## src/rtl/conv3x3_mac.sv

```systemverilog
// 3x3 convolution window MAC: streams ELEMS data/weight halfword pairs from two RAMs
// and produces one signed dot product. Define CONV3X3_RELU_EN to clamp negative results to 0.
module conv3x3_mac #(
    parameter int ELEMS = 9,
    parameter int ACC_W = 36
) (
    input  logic             clk,
    input  logic             rst,
    input  logic             start,
    output logic             busy,
    output logic             d_rd_en,
    output logic [3:0]       d_rd_addr,
    input  logic [15:0]      d_rd_data,
    output logic             w_rd_en,
    output logic [3:0]       w_rd_addr,
    input  logic [15:0]      w_rd_data,
    output logic             res_vld,
    output logic [ACC_W-1:0] res_data
);

    typedef enum logic [1:0] {
        IDLE  = 2'd0,
        READ  = 2'd1,
        DRAIN = 2'd2,
        DONE  = 2'd3
    } state_t;

    localparam logic [3:0] LAST_ADDR = 4'(ELEMS - 1);

    state_t                   state_r;
    logic [3:0]               addr_r;
    logic                     rd_en_r;
    logic                     pend_r;
    logic                     busy_r;
    logic                     res_vld_r;
    logic [ACC_W-1:0]         res_data_r;
    logic                     v1_r;
    logic                     v2_r;
    logic                     v3_r;
    logic signed [15:0]       data_r;
    logic signed [15:0]       wgt_r;
    logic signed [31:0]       prod_r;
    logic signed [ACC_W-1:0]  acc_r;
    logic signed [ACC_W-1:0]  prod_ext_s;
    logic signed [ACC_W-1:0]  sum_s;
    logic signed [ACC_W-1:0]  final_s;
    logic                     accept_s;

    // Accumulate-path arithmetic and the result presented when the window completes
    always_comb begin
        prod_ext_s = ACC_W'(prod_r);
        sum_s      = acc_r + prod_ext_s;
        accept_s   = (state_r == IDLE) && (start || pend_r);
`ifdef CONV3X3_RELU_EN
        if (sum_s[ACC_W-1]) begin
            final_s = {ACC_W{1'b0}};
        end else begin
            final_s = sum_s;
        end
`else
        final_s = sum_s;
`endif
    end

    // Read-data register, product register and accumulator, tagged by a valid pipeline
    always_ff @(posedge clk) begin
        if (rst) begin
            v1_r   <= 1'b0;
            v2_r   <= 1'b0;
            v3_r   <= 1'b0;
            data_r <= 16'sd0;
            wgt_r  <= 16'sd0;
            prod_r <= 32'sd0;
            acc_r  <= {ACC_W{1'b0}};
        end else begin
            v1_r <= rd_en_r;
            v2_r <= v1_r;
            v3_r <= v2_r;
            if (v1_r) begin
                data_r <= d_rd_data;
                wgt_r  <= w_rd_data;
            end else begin
                data_r <= data_r;
                wgt_r  <= wgt_r;
            end
            if (v2_r) begin
                prod_r <= data_r * wgt_r;
            end else begin
                prod_r <= 32'sd0;
            end
            if (accept_s) begin
                acc_r <= {ACC_W{1'b0}};
            end else if (v3_r) begin
                acc_r <= sum_s;
            end else begin
                acc_r <= acc_r;
            end
        end
    end

    // Window sequencer; a start seen in DONE is held and taken up on the next IDLE cycle
    always_ff @(posedge clk) begin
        if (rst) begin
            state_r    <= IDLE;
            addr_r     <= 4'd0;
            rd_en_r    <= 1'b0;
            pend_r     <= 1'b0;
            busy_r     <= 1'b0;
            res_vld_r  <= 1'b0;
            res_data_r <= {ACC_W{1'b0}};
        end else begin
            case (state_r)
                IDLE: begin
                    res_vld_r  <= 1'b0;
                    res_data_r <= {ACC_W{1'b0}};
                    if (start || pend_r) begin
                        state_r <= READ;
                        rd_en_r <= 1'b1;
                        addr_r  <= 4'd0;
                        busy_r  <= 1'b1;
                        pend_r  <= 1'b0;
                    end else begin
                        state_r <= IDLE;
                    end
                end
                READ: begin
                    if (addr_r == LAST_ADDR) begin
                        rd_en_r <= 1'b0;
                        addr_r  <= 4'd0;
                        state_r <= DRAIN;
                    end else begin
                        addr_r  <= addr_r + 4'd1;
                    end
                end
                DRAIN: begin
                    // last product is in flight when stage 3 is valid but stage 2 is empty
                    if (v3_r && !v2_r) begin
                        state_r    <= DONE;
                        busy_r     <= 1'b0;
                        res_vld_r  <= 1'b1;
                        res_data_r <= final_s;
                    end else begin
                        state_r    <= DRAIN;
                    end
                end
                DONE: begin
                    state_r    <= IDLE;
                    res_vld_r  <= 1'b0;
                    res_data_r <= {ACC_W{1'b0}};
                    if (start) begin
                        pend_r <= 1'b1;
                        busy_r <= 1'b1;
                    end else begin
                        pend_r <= 1'b0;
                    end
                end
                default: begin
                    state_r    <= IDLE;
                    rd_en_r    <= 1'b0;
                    addr_r     <= 4'd0;
                    busy_r     <= 1'b0;
                    res_vld_r  <= 1'b0;
                    res_data_r <= {ACC_W{1'b0}};
                end
            endcase
        end
    end

    assign busy      = busy_r;
    assign d_rd_en   = rd_en_r;
    assign d_rd_addr = addr_r;
    assign w_rd_en   = rd_en_r;
    assign w_rd_addr = addr_r;
    assign res_vld   = res_vld_r;
    assign res_data  = res_data_r;

endmodule

```

## config.mk

```make
export PLATFORM = asap7
export DESIGN_NAME = conv3x3_mac
export DESIGN_NICKNAME = d
export VERILOG_FILES = /design/src/rtl/conv3x3_mac.sv
export SDC_FILE = /design/constraint.sdc
export NUM_CORES = 1
export LEC_CHECK = 0
export BUFFER_PORTS_ARGS = -buffer_cell BUFx2_ASAP7_75t_R
export CAP_MARGIN = 20
export CORE_UTILIZATION = 40
export CORNER = BC
export CTS_BUF_LIST = BUFx4_ASAP7_75t_R
export DETAILED_ROUTE_END_ITERATION = 12
export GPL_ROUTABILITY_DRIVEN = 0
export HOLD_SLACK_MARGIN = 6.0
export PLACE_DENSITY = 0.68
export SLEW_MARGIN = 10
export SYNTH_ARGS = -nofsm -noshare
export SYNTH_HDL_FRONTEND = slang
export SYNTH_SLANG_ARGS = --single-unit
```

## constraint.sdc

```tcl
# times in ps, capacitances in fF
create_clock -name clk -period 1080 [get_ports clk]
set_clock_uncertainty 10 [all_clocks]
set_input_delay 54 -clock clk [delete_from_list [all_inputs] [get_ports clk]]
set_output_delay 54 -clock clk [all_outputs]
set_load 10 [all_outputs]
```

## asap7_excerpts/config.mk

```make
# Some lines of asap7/config.mk
# A value set with ?= is a default, which the design's own settings replace.
export DONT_USE_CELLS          = *x1p*_ASAP7* *xp*_ASAP7*
export DONT_USE_CELLS          += SDF* ICG*
export PLACE_DENSITY ?= 0.60
export MIN_ROUTING_LAYER       ?= M2
export MIN_CLK_ROUTING_LAYER   ?= M4
export MAX_ROUTING_LAYER       ?= M7
```

## asap7_excerpts/tech.lef

```lef
# Some lines of asap7/lef/asap7_tech_1x_201209.lef
LAYER M2
  TYPE ROUTING ;
  DIRECTION HORIZONTAL ;
  WIDTH 0.018 ;
  PITCH 0.045 0.036 ;
END M2
LAYER M3
  TYPE ROUTING ;
  DIRECTION VERTICAL ;
  PITCH 0.036 ;
  WIDTH 0.018 ;
END M3
LAYER M4
  TYPE ROUTING ;
  DIRECTION HORIZONTAL ;
  PITCH 0.048 ;
  WIDTH 0.024 ;
END M4
LAYER M5
  TYPE ROUTING ;
  DIRECTION VERTICAL ;
  PITCH 0.048 ;
  WIDTH 0.024 ;
END M5
LAYER M6
  TYPE ROUTING ;
  DIRECTION HORIZONTAL ;
  PITCH 0.064 ;
  WIDTH 0.032 ;
END M6
LAYER M7
  TYPE ROUTING ;
  DIRECTION VERTICAL ;
  PITCH 0.064 ;
  WIDTH 0.032 ;
  TYPE ROUTING ;
  DIRECTION VERTICAL ;
END M7
# Some lines of asap7/lef/asap7sc7p5t_28_R_1x_220121a.lef
SITE asap7sc7p5t
  CLASS CORE ;
  SIZE 0.054 BY 0.270 ;
END asap7sc7p5t
```

## asap7_excerpts/setRC.tcl

```tcl
# Some lines of asap7/setRC.tcl
# Resistance in kohm and capacitance in fF, per um of wire. Final timing uses extracted values instead.
set_layer_rc -layer M2 -resistance 4.62311E-02 -capacitance 1.84542E-01
set_layer_rc -layer M3 -resistance 3.63251E-02 -capacitance 1.53955E-01
set_layer_rc -layer M4 -resistance 2.03083E-02 -capacitance 1.89434E-01
set_layer_rc -layer M5 -resistance 1.93005E-02 -capacitance 1.71593E-01
set_layer_rc -layer M6 -resistance 1.18619E-02 -capacitance 1.76146E-01
set_layer_rc -layer M7 -resistance 1.25311E-02 -capacitance 1.47030E-01
set_wire_rc -signal -resistance 3.23151E-02 -capacitance 1.73323E-01
set_wire_rc -clock -resistance 5.13971E-02 -capacitance 1.44549E-01
```

## asap7_excerpts/cells.lib

```liberty
/* Parts of the Liberty data used for synthesis and timing (excerpt, values as in the source). It
   holds, for a selection of cell families, the type with the most total area after synthesis of the
   first run. Some cells of the worst setup path after synthesis of the first run are included.
   Delay tables are given for some arcs of that path. Of an arc's conditions, only those that set
   its delay on the path are kept. Units and nominal conditions, the same in each file, are given
   once. Other cells, attributes and tables are omitted. */
/* asap7/lib/NLDM/asap7sc7p5t_AO_RVT_FF_nldm_211120.lib.gz */
library (asap7sc7p5t_AO_RVT_FF_nldm_211120) {
  delay_model : table_lookup;
  capacitive_load_unit (1,ff);
  leakage_power_unit : "1pW";
  time_unit : "1ps";
  voltage_unit : "1V";
  nom_temperature : 0;
  nom_voltage : 0.77;
  operating_conditions (PVT_0P77V_0C) {
    process : 1;
    temperature : 0;
    voltage : 0.77;
  }
  lu_table_template (delay_template_7x7_x1) {
    variable_1 : input_net_transition;
    variable_2 : total_output_net_capacitance;
  }
  cell (AO21x2_ASAP7_75t_R) {
    area : 0.10206;
    pin (Y) {
      direction : output;
      function : "(A1 * A2) + (B)";
      timing () {
        related_pin : "A2";
        timing_sense : positive_unate;
        timing_type : combinational;
        cell_rise (delay_template_7x7_x1) {
          index_1 ("5, 10, 20, 40, 80, 160, 320");
          index_2 ("1.44, 2.88, 5.76, 11.52, 23.04, 46.08, 92.16");
          values ( \
            "15.0702, 17.6039, 21.9583, 29.8937, 45.2308, 75.6512, 136.405", \
            "16.5757, 19.0694, 23.4483, 31.4018, 46.6684, 77.0979, 137.851", \
            "19.1779, 21.6981, 26.057, 33.9967, 49.3432, 79.7698, 140.532", \
            "22.9414, 25.502, 29.9545, 37.9342, 53.3079, 83.7399, 144.506", \
            "27.7747, 30.4032, 34.8592, 42.9282, 58.3882, 88.8906, 149.673", \
            "33.9105, 36.7729, 41.346, 49.4267, 64.6809, 95.2484, 156.081", \
            "41.2104, 44.4412, 49.3897, 57.6921, 73.0892, 103.37, 164.332" \
          );
        }
      }
    }
    pin (A1) {
      direction : input;
      capacitance : 0.619635;
    }
    pin (A2) {
      direction : input;
      capacitance : 0.635558;
    }
    pin (B) {
      direction : input;
      capacitance : 0.635811;
    }
  }
}
/* asap7/lib/NLDM/asap7sc7p5t_INVBUF_RVT_FF_nldm_220122.lib.gz */
library (asap7sc7p5t_INVBUF_RVT_FF_nldm_211120) {
  lu_table_template (delay_template_7x7_x1) {
    variable_1 : input_net_transition;
    variable_2 : total_output_net_capacitance;
  }
  cell (INVx1_ASAP7_75t_R) {
    area : 0.04374;
    pin (Y) {
      direction : output;
      function : "!A";
      timing () {
        related_pin : "A";
        timing_sense : negative_unate;
        timing_type : combinational;
        cell_rise (delay_template_7x7_x1) {
          index_1 ("5, 10, 20, 40, 80, 160, 320");
          index_2 ("0.72, 1.44, 2.88, 5.76, 11.52, 23.04, 46.08");
          values ( \
            "5.14806, 7.10554, 10.9386, 18.4988, 33.611, 63.8098, 124.057", \
            "6.61307, 8.77241, 12.5882, 20.1878, 35.2695, 65.3812, 125.717", \
            "8.68634, 11.5546, 16.0743, 23.6779, 38.7117, 68.7532, 129.057", \
            "11.5826, 15.3862, 21.4407, 30.6086, 45.8807, 76.0423, 136.01", \
            "15.5679, 20.7902, 28.861, 41.2033, 59.6935, 89.9615, 149.886", \
            "21.3729, 28.3053, 39.0587, 55.8996, 80.5968, 117.616, 178.899", \
            "30.1036, 39.2435, 53.6985, 75.924, 109.691, 159.007, 233.942" \
          );
        }
      }
    }
    pin (A) {
      direction : input;
      capacitance : 0.683716;
    }
  }
}
/* asap7/lib/NLDM/asap7sc7p5t_SIMPLE_RVT_FF_nldm_211120.lib.gz */
library (asap7sc7p5t_SIMPLE_RVT_FF_nldm_250407) {
  lu_table_template (delay_template_7x7) {
    variable_1 : input_net_transition;
    variable_2 : total_output_net_capacitance;
  }
  cell (FAx1_ASAP7_75t_R) {
    area : 0.20412;
    cell_leakage_power : 145.43;
    leakage_power () {
      value : 145.43;
    }
    pin (CON) {
      direction : output;
      function : "(!A * !B) + (!A * !CI) + (!B * !CI)";
      timing () {
        related_pin : "CI";
        timing_sense : negative_unate;
        timing_type : combinational;
        when : "(A * !B)";
        cell_fall (delay_template_7x7) {
          index_1 ("5, 10, 20, 40, 80, 160, 320");
          index_2 ("0.72, 1.44, 2.88, 5.76, 11.52, 23.04, 46.08");
          values ( \
            "10.9892, 14.0294, 19.9788, 31.7355, 55.1373, 101.879, 195.346", \
            "12.4386, 15.5025, 21.48, 33.2613, 56.6808, 103.44, 196.913", \
            "15.3452, 18.5059, 24.4997, 36.3204, 59.7828, 106.553, 200.036", \
            "19.2568, 23.4233, 30.4684, 42.4802, 65.9482, 112.765, 206.252", \
            "24.2047, 29.6151, 38.8998, 53.9053, 78.3794, 125.249, 218.742", \
            "30.1801, 37.2975, 49.3791, 69.267, 100.411, 150.234, 243.798", \
            "37.2115, 46.3424, 62.2412, 88.3059, 129.615, 193.806, 293.949" \
          );
        }
      }
    }
    pin (SN) {
      direction : output;
      function : "(A * B * !CI) + (A * !B * CI) + (!A * B * CI) + (!A * !B * !CI)";
    }
    pin (A) {
      direction : input;
      capacitance : 2.04328;
    }
    pin (B) {
      direction : input;
      capacitance : 2.24198;
    }
    pin (CI) {
      direction : input;
      capacitance : 1.65129;
    }
  }
  cell (NOR2x1_ASAP7_75t_R) {
    area : 0.08748;
    cell_leakage_power : 45.8729;
    leakage_power () {
      value : 45.8729;
    }
    pin (Y) {
      direction : output;
      function : "(!A * !B)";
    }
    pin (A) {
      direction : input;
      capacitance : 1.08944;
    }
    pin (B) {
      direction : input;
      capacitance : 1.10419;
    }
  }
}
/* asap7/lib/NLDM/asap7sc7p5t_SEQ_RVT_FF_nldm_220123.lib */
library (asap7sc7p5t_SEQ_RVT_FF_nldm_220123) {
  cell (DFFHQNx1_ASAP7_75t_R) {
    area : 0.2916;
    leakage_power () {
      value : 150.698;
    }
    pin (QN) {
      direction : output;
      function : "IQN";
    }
    pin (CLK) {
      direction : input;
      capacitance : 0.52201;
    }
    pin (D) {
      direction : input;
      capacitance : 0.62135;
    }
    ff (IQN,IQNN) {
      clocked_on : "CLK";
      next_state : "!D";
    }
  }
}
```

* Word-level counts from Yosys, hierarchy flattened
Cells that the tools add are included.
Operators by class: equality and inequality tests 8, multiplexer cells 20, bitwise operators 1, multipliers 1, reduce and logical (&&, ||, !) cells 17, add/sub/neg operators 2
Operator list (count):
- 36-bit one-hot mux with 2 select lines | 1
- 36-bit by 32-bit adder with 36-bit output | 1
- 36-bit 2-to-1 mux | 1
- 16-bit by 16-bit multiplier with 32-bit output | 1
- 1-bit 2-to-1 mux | 9
- 4-bit 2-to-1 mux | 2
- 2-bit one-hot mux with 4 select lines | 1
- 4-bit one-hot mux with 2 select lines | 1
- 2-bit inequality test, second input constant | 3
- 1-bit one-hot mux with 2 select lines | 3
- 2-bit AND reduction | 3
- 2-bit nonzero test | 3
- 2-bit OR reduction | 3
- 4-bit by 1-bit adder with 4-bit output, second input constant | 1
- 2-bit equality test, second input constant | 2
- 4-bit equality test, second input constant | 1
- 4-bit AND reduction | 1
- 1-bit one-hot mux with 3 select lines | 1
- 3-bit AND reduction | 1
- 3-bit nonzero test | 1
- 2-bit by 1-bit equality test with 1-bit output, second input constant | 1
- 1-bit logical AND | 2
- 2-bit zero test | 1
- 2-bit 2-to-1 mux | 1
- other kinds (4) | 4
Storage, ports and cells: register bits 149, output and inout port bits 48

* Longest topological paths before layout
Gate-level depths: netlist of the first run.
word-level depth 4, gate-level depth with buffers 34, gate-level depth less buffers 31

* Worst setup path after synthesis of the first run
No wires, ideal clock.
kind flip-flop to flip-flop, start point register data_r[0], end point register prod_r[31], period minus slack after synthesis 810.8 ps, buffers on the path 3, cell stages (with the launch flop) 28, path slack 269.2 ps, data arrival time 785.9 ps, cells stage by stage DFFHQNx1 > BUFx2 > BUFx2 > BUFx2 > NOR2x1 > FAx1 > INVx1 > FAx1 > OR3x1 > INVx1 > FAx1 > XOR2x2 > FAx1 > OR4x1 > AND3x1 > NAND2x1 > FAx1 > MAJx2 > OA211x2 > OR4x1 > OA211x2 > OA221x2 > OR5x1 > NAND3x1 > MAJx2 > AO21x2 > AND5x2 > OR3x2
On the way: word-level cells in the longest chain between the ends 1
RTL lines:
- from (decl) | line 40 | logic signed [15:0] data_r;
- from (signal assigned) | line 80 | data_r <= d_rd_data;
- from (signal assigned) | line 83 | data_r <= data_r;
- 16-bit by 16-bit multiplier with 32-bit output | line 87 | prod_r <= data_r * wgt_r;
- to (signal assigned) | line 87
- to (decl) | line 42 | logic signed [31:0] prod_r;
Every way passes these cells. A chain may end at the register's enable or synchronous reset.

* Worst setup path after layout of the first run
start point register wgt_r[2], end point register prod_r[31]
On the way: word-level cells in the longest chain between the ends 1
RTL lines:
- from (decl) | line 41 | logic signed [15:0] wgt_r;
- from (signal assigned) | line 81 | wgt_r <= w_rd_data;
- from (signal assigned) | line 84 | wgt_r <= wgt_r;
- 16-bit by 16-bit multiplier with 32-bit output | line 87
Every way passes these cells.

* The excerpt's cells in the synthesized netlist of the first run
Instances and area:
- FAx1 | count 236, total area 48.172 µm²
- DFFHQNx1 | count 149, total area 43.448 µm²
- NOR2x1 | count 278, total area 24.319 µm²
- INVx1 | count 466, total area 20.383 µm²
- AO21x2 | count 1, total area 0.102 µm²
- other types (38) | count 1025, total area 114.920 µm²
- all cells | count 2155, total area 251.345 µm²

* Slew, load and delay along the worst setup path after synthesis of the first run
No wires, ideal clock.
Launch: kind flip-flop to flip-flop, launch clock arrival 0.0 ps
Arc by arc:
- DFFHQNx1 | pins CLK to QN, edge in and out rise to rise, input slew 0.0 ps, load capacitance 0.58 fF, arc delay 31.5 ps
- BUFx2 | pins A to Y, edge in and out rise to rise, input slew 11.7 ps, load capacitance 5.09 fF, arc delay 20.3 ps
- BUFx2 | pins A to Y, edge in and out rise to rise, input slew 18.1 ps, load capacitance 8.57 fF, arc delay 26.8 ps
- BUFx2 | pins A to Y, edge in and out rise to rise, input slew 28.3 ps, load capacitance 8.47 fF, arc delay 28.7 ps
- NOR2x1 | pins B to Y, edge in and out rise to fall, input slew 28.2 ps, load capacitance 2.24 fF, arc delay 15.3 ps
- FAx1 | pins B to CON, edge in and out fall to rise, input slew 19.6 ps, load capacitance 0.68 fF, arc delay 19.0 ps
- FAx1 | pins CON to SN, edge in and out rise to fall, input slew 26.2 ps, load capacitance 0.68 fF, arc delay 11.7 ps
- INVx1 | pins A to Y, edge in and out fall to rise, input slew 20.9 ps, load capacitance 2.24 fF, arc delay 14.3 ps
- FAx1 | pins B to SN, edge in and out rise to fall, input slew 18.2 ps, load capacitance 4.49 fF, arc delay 76.7 ps
- OR3x1 | pins A to Y, edge in and out fall to fall, input slew 66.9 ps, load capacitance 0.68 fF, arc delay 30.8 ps
- INVx1 | pins A to Y, edge in and out fall to rise, input slew 9.8 ps, load capacitance 3.29 fF, arc delay 13.6 ps
- FAx1 | pins B to SN, edge in and out rise to fall, input slew 21.6 ps, load capacitance 2.09 fF, arc delay 48.1 ps
- [... 5 more ...]
- FAx1 | pins CI to CON, edge in and out rise to fall, input slew 15.9 ps, load capacitance 2.25 fF, arc delay 20.6 ps
- MAJx2 | pins B to Y, edge in and out fall to fall, input slew 32.0 ps, load capacitance 1.65 fF, arc delay 28.4 ps
- OA211x2 | pins A2 to Y, edge in and out fall to fall, input slew 10.7 ps, load capacitance 1.80 fF, arc delay 24.5 ps
- OR4x1 | pins C to Y, edge in and out fall to fall, input slew 12.2 ps, load capacitance 0.44 fF, arc delay 25.2 ps
- OA211x2 | pins C to Y, edge in and out fall to fall, input slew 8.4 ps, load capacitance 2.98 fF, arc delay 31.3 ps
- OA221x2 | pins A1 to Y, edge in and out fall to fall, input slew 15.1 ps, load capacitance 1.71 fF, arc delay 29.1 ps
- OR5x1 | pins D to Y, edge in and out fall to fall, input slew 10.7 ps, load capacitance 1.34 fF, arc delay 34.8 ps
- NAND3x1 | pins B to Y, edge in and out fall to rise, input slew 14.7 ps, load capacitance 2.09 fF, arc delay 16.3 ps
- MAJx2 | pins C to Y, edge in and out rise to rise, input slew 22.7 ps, load capacitance 1.24 fF, arc delay 20.2 ps
- AO21x2 | pins A2 to Y, edge in and out rise to rise, input slew 8.6 ps, load capacitance 2.05 fF, arc delay 17.2 ps
- AND5x2 | pins D to Y, edge in and out rise to rise, input slew 10.5 ps, load capacitance 0.65 fF, arc delay 28.8 ps
- OR3x2 | pins A to Y, edge in and out rise to rise, input slew 10.3 ps, load capacitance 0.62 fF, arc delay 11.9 ps
End of the path: data arrival time 785.9 ps, required time 1055.1 ps, path slack 269.2 ps

==> results.txt, run 1 <==
Synthesized instance count - 2,155
Max-slew violations - 0
First-pass GRT wire length - 7750 um
Clock share of power - 21.3%
Inst Count DP - 2,308
Root Buffer - BUFx4
Vias in the first global route - 15.8k
Pre-Repair DR Iteration Count - 4
Comb power frac - 37.6%
Share of the synthesized area in the top cell type - 19.2%
Most frequent cells in the layout - INVx1, NOR2x1, FAx1
Chip width - 27.1 um
Initial Util - 40.5%
Pint - 0.368 mW
Grt ovf - 0
VDD IR-drop max - 0.786 mV
Clk slew on worst S/H paths - 21 ps
Clock latency on the worst-skew pair - 61 ps
Setup_tns - 0 ps
Die area - 733 um2
Core region area - 621 um2
MaxCap Viol Count - 0
Prevailing post-synth register cell - DFFHQNx1
RSZ-0062 raised after global routing - false
Worst slew pin tran - 217 ps
IO buf count - 82
Row cnt - 92
ANT cells - 0
Most common library cell in the layout ignoring fill and taps - INVx1
DR WL/cell - 1.96 um
Unique masters post-synth - 43
Critical Path Max Stage Delay - 116 ps
Post-synthesis cell area - 251 um2
Post-synth ARST share - 0%
Vias/cell - 6.75
Ys Warns - 1
M3 Wirelength - 2390 um
Residual DRC - 0
Die Height - 27.1 um
Area leader, netlist - FAx1
Ports - 83
Status - completed
Most used cell, CP - FAx1
Net Sw Frac - 39.8%
Type of the worst min-delay path - primary input to register
NetSw - 0.243 mW
Mean Syn Cell Area - 0.117 um2
Critical Path AT - 980 ps
Final std cell area, no fill - 260 um2
Critical Path Sink Type - register
Htree depth - 4
Crit path max fanout - 21
Total Nets Final - 2,447
Placement Cell Area - 254 um2
CTS tree - built
Largest net degree at the start of global routing - 66
CTS sink cnt - 149
WL M4 - 387 um
Starting DRT DRC Count - 405
Final Hold Fails - 0
Share of cells above drive strength 1 - 33.7%
Post CTS Setup Buffer Count - 0
Final setup viols - 0
Final WL - 4660 um
Routed Antenna Nets - 0
Syn_nets - 2,426
Fin crit period - 939 ps
Via count - 16.0k
Worst path required time - 1122 ps
Detailed placement HPWL - 3870 um
CP startpoint kind - register
LEAKAGE - 186 nW
WP buf/inv - 3
Layout area overhead - 3.43%
CTS buffer count - 17
Routed M2 length - 1800 um
Max clock buf depth - 2
Critical path's slowest cell - FAx1
Fmax - 1070 MHz
Finished Layout Cells - 2,372
#FFs+latches synth - 149
Setup Crit Path Kind - register to register
Sequential share of the synthesized area - 17.3%
CP top delay family - adder cells
Seq pwr share - 41.1%
PD cells - 2350 nW/um2
Rel. slew slack - 32.2%
Area contributors post-synth - FAx1, DFFHQNx1, NOR2x1
Total Routing Usage GR - 8.03%
Final period util - 86.9%
==> cell families (layout without fill, tap and decap cells) <==
kind of cell	Yosys count	in the layout	share of synthesized area, %
AND/OR/NAND/NOR	662	662	23.5
buffers and inverters	584	617	11.6
adder cells (fa/ha/maj)	300	300	22.5
AO/OA/AOI/OAI	256	256	12.2
XOR/XNOR	204	204	13.0
flip-flops	149	149	17.3
==> power groups by stage <==
stage,logic [mW],clock network (mW),registers (mW)
6_report,0.230,0.130,0.251
5_1_grt,0.241,0.139,0.253
2_1_floorplan,0.241,0,0.230
4_1_cts,0.231,0.133,0.251
3_5_place_dp,0.228,0,0.260
3_3_place_gp,0.226,0,0.259
==> worst reg2reg max path: cells and delay by family, from the launching register on <==
family / cells / stage delay (ps)
compound gates: 5 / 124
xor+xnor: 1 / 49
fa+ha+maj: 7 / 327
buf+inv: 3 / 54
flops: 1 / 104
simple gates: 12 / 265
==> area by class of cell <==
type	instances	area (um2)
multi-input cells	1422	179
flip-flops and latches	149	43.5
inverters	466	20.4
fillers	3008	361
repair buffers	120	8.82
well taps	184	5.37
clock buffers	18	1.84
clock inverters	13	1.27
==> per-stage QoR <==
stage	total power, mW	utilization, %	setup slack, ps	hold WS, ps
global route	0.634	41.9	115	6.21
detailed placement	0.488	41.0	144	32.8
finish	0.612	41.9	141	13.5
global placement	0.485	41.0	165	33.7
floorplan	0.470	-	269	26.0
CTS	0.615	41.9	148	7.77
==> synthesized netlist by cell type (all sizes together), types with 2 or more instances <==
master / number
INV: 466
NOR2: 278
FA: 236
DFFHQN: 149
XNOR2: 123
BUF: 118
NAND2: 105
AND2: 96
XOR2: 81
OA211: 71
OR2: 71
MAJ: 64
OA21: 60
OR3: 45
AND3: 32
AO21: 31
OAI22: 25
OR4: 21
AOI21: 14
OAI21: 12
AOI22: 9
AO32: 7
OA22: 7
AND5: 4
AOI211: 4
NAND3: 4
AND4: 3
AO22: 3
OA222: 3
OR5: 3
AO221: 2
AO31: 2
OA31: 2
==> final timing paths <==
check	start	slack (ps)	depth (start not counted)	to
max	wgt_r[2]	141	28	prod_r[31]
min	w_rd_data[8]	14	3	wgt_r[8]
max reg2reg	wgt_r[2]	141	28	prod_r[31]
min reg2reg	d_rd_en	34	1	v1_r
==> per-layer routing <==
metal / share of wire (%) / global-route usage (%)
M6: 0 / 0
M7: 0 / 0
M2: 39 / 19.1
M5: 1.7 / 1.63
M3: 51 / 16.6
M4: 8.3 / 1.62
==> sequential cells by signal, summed over array words and instances, names as in the netlist, 2 cells and up <==
| signal | cells |
|---|---|
| wgt_r | 16 |
| prod_r | 32 |
| state_r | 2 |
| data_r | 16 |
| acc_r | 36 |
| d_rd_addr | 4 |
| res_data | 36 |
==> timing repair <==
item,CTS,global route
resized for setup,0,0
hold buffers,33,0
endpoints found under the hold margin,33,0
(Power assumes the default switching activity.)
==> inputs of run 2 (changes only) <==
==> constraint.sdc (replaced) <==
# times in ps, capacitances in fF
create_clock -name clk -period 1080 [get_ports clk]
set_clock_uncertainty 10 [all_clocks]
set_input_delay 162 -clock clk [delete_from_list [all_inputs] [get_ports clk]]
set_output_delay 162 -clock clk [all_outputs]
set_load 10 [all_outputs]
==> run 2 against run 1 <==
Die area did not move. Setup slack lost 1.0 ps. Design area is 0.93% lower. Critical path depth stayed put. Sequential power about the same. Register-to-register slack about the same. Non-clock buffer count shrank 33. Total power is 0.44% lower. Via count fell by 1.1%. Clock power hardly changed. Final cell count shrank 1.4%. Sequential cell count is the same. Largest power group unchanged.
==> results.txt, run 2 (synthesis results as in run 1) <==
MaxCap Viol Count - 0
Type of the worst min-delay path - register to register
Final Hold Fails - 0
Most used cell, CP - FAx1
Total Nets Final - 2,414
Grt ovf - 0
Max-slew violations - 0
CP startpoint kind - register
Fmax - 1060 MHz
Critical Path Sink Type - register
Die area - 733 um2
Chip width - 27.1 um
Critical Path Max Stage Delay - 117 ps
Setup_tns - 0 ps
Vias/cell - 6.77
Max clock buf depth - 2
Worst path required time - 1122 ps
LEAKAGE - 184 nW
Fin crit period - 940 ps
Largest net degree at the start of global routing - 66
Layout area overhead - 2.47%
Final std cell area, no fill - 258 um2
Net Sw Frac - 39.9%
Root Buffer - BUFx4
First-pass GRT wire length - 7700 um
Core region area - 621 um2
Setup Crit Path Kind - register to register
Final period util - 87.0%
Comb power frac - 37.3%
Residual DRC - 0
Most common library cell in the layout ignoring fill and taps - INVx1
Final Core Density - 41.5%
Share of cells above drive strength 1 - 32.7%
Vias in the first global route - 15.6k
R2r setup slk - 140 ps
Ports - 83
CTS tree - built
Status - completed
PD cells - 2360 nW/um2
Worst slew pin tran - 219 ps
Crit path max fanout - 21
Post CTS Setup Buffer Count - 0
Row cnt - 92
CTS buffer count - 17
Rel. slew slack - 31.4%
Tot Pwr - 0.609 mW
Final setup viols - 0
Final WL - 4640 um
VDD IR-drop max - 0.788 mV
Routed Antenna Nets - 0
# resized after CTS - 0
Post-CTS Hold Buffers - 0
Pre-Repair DR Iteration Count - 4
Detailed placement HPWL - 3870 um
NetSw - 0.243 mW
Die Height - 27.1 um
Seq pwr share - 41.3%
CTS sink cnt - 149
Via count - 15.8k
Critical path's slowest cell - FAx1
Critical Path AT - 982 ps
ANT cells - 0
Clock latency on the worst-skew pair - 61 ps
RSZ-0062 raised after global routing - false
Placement Cell Area - 254 um2
Starting DRT DRC Count - 413
Htree depth - 4
DR WL/cell - 1.98 um
Initial Util - 40.5%
Clock share of power - 21.4%
Pint - 0.366 mW
IO buf count - 82
Total Routing Usage GR - 7.99%
Clk slew on worst S/H paths - 20 ps
Most frequent cells in the layout - INVx1, NOR2x1, FAx1
==> run 2: final timing paths <==
kind | from | endpoint | cells after the start
hold reg to reg | d_rd_en | v1_r | 1
setup / recovery | wgt_r[2] | prod_r[31] | 28
setup reg to reg | wgt_r[2] | prod_r[31] | 28
hold / removal | d_rd_en | v1_r | 1
==> run 2: final cells by class <==
class	instances	area (um2)
Multi-Input combinational cell	1422	179
Tap cell	184	5.37
Clock inverter	13	1.27
Timing Repair Buffer	87	6.42
Inverter	466	20.4
Sequential cell	149	43.5
Clock buffer	18	1.84
Fill cell	3009	363
==> run 2: metrics by stage <==
stage	worst slack (ps)	std cells	hold WS, ps
after CTS	148	2339	33.4
final	140	2339	35.3
after global routing	115	2339	35.7
after global placement	165	2308	33.7
after floorplan	269	2155	26.0
after detailed placement	144	2308	32.8
==> run 2: routing by layer <==
layer	track usage (%)	vias up	routed length [um]
M4	1.66	69	377
M5	1.61	2	78
M3	16.5	745	2370
M1	-	6027	-
M2	19.0	9003	1810
M6	0	0	0
M7	0	-	0
==> run 2: power by group through the flow <==
| stage | Sequential, mW | Combinational, mW | Clock (mW) |
|---|---|---|---|
| 2_1_floorplan | 0.230 | 0.241 | 0 |
| 3_3_place_gp | 0.259 | 0.226 | 0 |
| 3_5_place_dp | 0.260 | 0.228 | 0 |
| 4_1_cts | 0.251 | 0.228 | 0.133 |
| 5_1_grt | 0.253 | 0.239 | 0.139 |
| 6_report | 0.251 | 0.227 | 0.130 |
==> run 2: critical path, delay by kind of cell (launching register included) <==
family,cells,cell delay [ps]
buffers and inverters,3,54
DFF,1,105
xor gates and xnor gates,1,48
and+or+nand+nor,12,259
AOI/OAI and AO/OA,5,123
adders and majority gates,7,325
==> inputs of run 3 (changes only) <==
--- a/config.mk
+++ b/config.mk
@@ -5,15 +5,16 @@
 export SDC_FILE = /design/constraint.sdc
 export NUM_CORES = 1
 export LEC_CHECK = 0
-export BUFFER_PORTS_ARGS = -buffer_cell BUFx2_ASAP7_75t_R
+export ABC_AREA = 1
 export CAP_MARGIN = 20
 export CORE_UTILIZATION = 40
 export CORNER = BC
 export CTS_BUF_LIST = BUFx4_ASAP7_75t_R
 export DETAILED_ROUTE_END_ITERATION = 12
+export DONT_BUFFER_PORTS = 1
 export GPL_ROUTABILITY_DRIVEN = 0
 export HOLD_SLACK_MARGIN = 6.0
-export PLACE_DENSITY = 0.68
+export PLACE_DENSITY = 0.67
 export SLEW_MARGIN = 10
 export SYNTH_ARGS = -nofsm -noshare
 export SYNTH_HDL_FRONTEND = slang
==> run 3 against run 2 <==
Utilization down 0.81 points. Global-route usage down 0.62 points. Setup slack better by 190 ps. Sequential cell count unchanged. Critical path type unchanged. Largest cell class unchanged. Largest power group is now combinational cells.
==> results.txt, run 3 <==
#FFs+latches synth - 149
Via count - 15.1k
Setup_tns - 0 ps
Most frequent cells in the layout - INVx1, NOR2x1, FAx1
Crit path max fanout - 17
GR Util M2 - 18.6%
Finished Layout Cells - 2,293
Routed Antenna Nets - 0
CTS buffer count - 17
Largest net degree at the start of global routing - 73
Final setup viols - 0
Inst Count DP - 2,263
Rel. slew slack - 42.0%
Die Height - 26.9 um
Most used cell, CP - INVx1
Root Buffer - BUFx4
Post-CTS Hold Buffers - 0
Sequential share of the synthesized area - 17.6%
Pre-Repair DR Iteration Count - 4
Synthesized instance count - 2,185
Synth top cells by count - INVx1, NOR2x1, FAx1, XOR2x2, AND2x2
CP startpoint kind - register
Ports - 83
Critical Path Sink Type - register
Max-slew violations - 0
Final Core Density - 40.7%
Area leader, netlist - FAx1
M4 usage - 1.77%
Worst slew pin tran - 185 ps
Vias/cell - 6.60
IO buf count - 0
Worst path required time - 1117 ps
Total Routing Usage GR - 7.37%
Final Hold Fails - 0
Chip width - 26.9 um
RSZ-0062 raised after global routing - false
MaxCap Viol Count - 0
Layout area overhead - 0.277%
VDD IR-drop max - 1.18 mV
Min Hold Slack - 27.9 ps
Post-synthesis cell area - 247 um2
Busiest layer in global routing - M2
Starting DRT DRC Count - 355
Critical Path Max Stage Delay - 96 ps
Fillers - 2,990
Post-synth ARST share - 0%
Prevailing post-synth register cell - DFFHQNx1
Max clock buf depth - 2
Clock latency on the worst-skew pair - 60 ps
Fmax - 1340 MHz
Ys Warns - 1
Htree depth - 4
CTS sink cnt - 149
Post CTS Setup Buffer Count - 0
Unique masters post-synth - 35
Share of the synthesized area in the top cell type - 19.5%
Detailed placement HPWL - 3620 um
LEAKAGE - 171 nW
Initial Util - 40.6%
Most common library cell in the layout ignoring fill and taps - INVx1
Type of the worst min-delay path - register to register
First-pass GRT wire length - 7130 um
Residual DRC - 0
Setup Crit Path Kind - register to register
CTS tree - built
ANT cells - 0
Share of cells above drive strength 1 - 23.5%
Grt ovf - 0
Final std cell area, no fill - 248 um2
M3 Usage GRT - 14.5%
Vias in the first global route - 14.5k
Die area - 722 um2
Final WL - 4250 um
Total Nets Final - 2,371
Critical path's slowest cell - DFFHQNx1
Critical Path AT - 784 ps
Clk slew on worst S/H paths - 18 ps
# resized after CTS - 0
Core region area - 610 um2
Fin crit period - 747 ps
PD cells - 3840 nW/um2
Most frequent cell after synthesis - INVx1
Placement Cell Area - 245 um2
Area contributors post-synth - FAx1, DFFHQNx1, NOR2x1
Mean Syn Cell Area - 0.113 um2
Row cnt - 91
Status - completed
Final period util - 69.1%
DR WL/cell - 1.85 um
Syn_nets - 2,456
[run 3: cell families after synthesis]
logic type	after synthesis	synth area share [%]
AOI/OAI and AO/OA	300	13.4
xor gates and xnor gates	193	12.5
adders and majority gates	246	20.0
buffers and inverters	637	12.7
DFF	149	17.6
and+or+nand+nor	660	23.8
[run 3: final timing paths]
path	cells past startpoint	slack, ps	to	startpoint
setup / recovery	32	333	prod_r[25]	data_r[3]
hold / removal	1	28	v1_r	d_rd_en
setup reg to reg	32	333	prod_r[25]	data_r[3]
hold reg to reg	1	28	v1_r	d_rd_en
[run 3: cell type report]
class                      count  area (um2)  area share, %
clock buffer                  18        1.84          0.740
inverter                     530        23.2           9.35
tap                          182        5.31           2.14
multi-input combinational   1399         173           69.6
clock inverter                12        1.44          0.582
sequential                   149        43.5           17.5
timing repair buffer           3       0.262          0.106
[run 3: per-stage QoR]
stage	power [mW]	worst slack, ps
after floorplan	0.810	398
after global placement	0.830	342
after detailed placement	0.836	332
after CTS	0.958	331
after global routing	0.991	298
final	0.953	333
[run 3: worst max-delay path: cells and delay by family (launching register included)]
family | cells | cell delay (ps)
buffers and inverters | 11 | 148
DFF | 1 | 96
and+or+nand+nor | 5 | 95
adders and majority gates | 5 | 191
xor gates and xnor gates | 2 | 47
AOI/OAI and AO/OA | 9 | 137
[run 3: routing by layer]
layer / routed length [um] / up-vias
M1: - / 5747
M2: 1730 / 8563
M3: 2070 / 774
M4: 399 / 59
M5: 51 / 0
M6: 0 / 0
M7: 0 / -
[run 3: power by group]
group          switching (mW)  leakage, nW  total [mW]  internal, mW
Sequential             0.0777         24.5       0.315         0.237
Clock                  0.0815         2.13       0.128        0.0464
Combinational           0.297          144       0.510         0.213
Total                   0.457          171       0.953         0.497
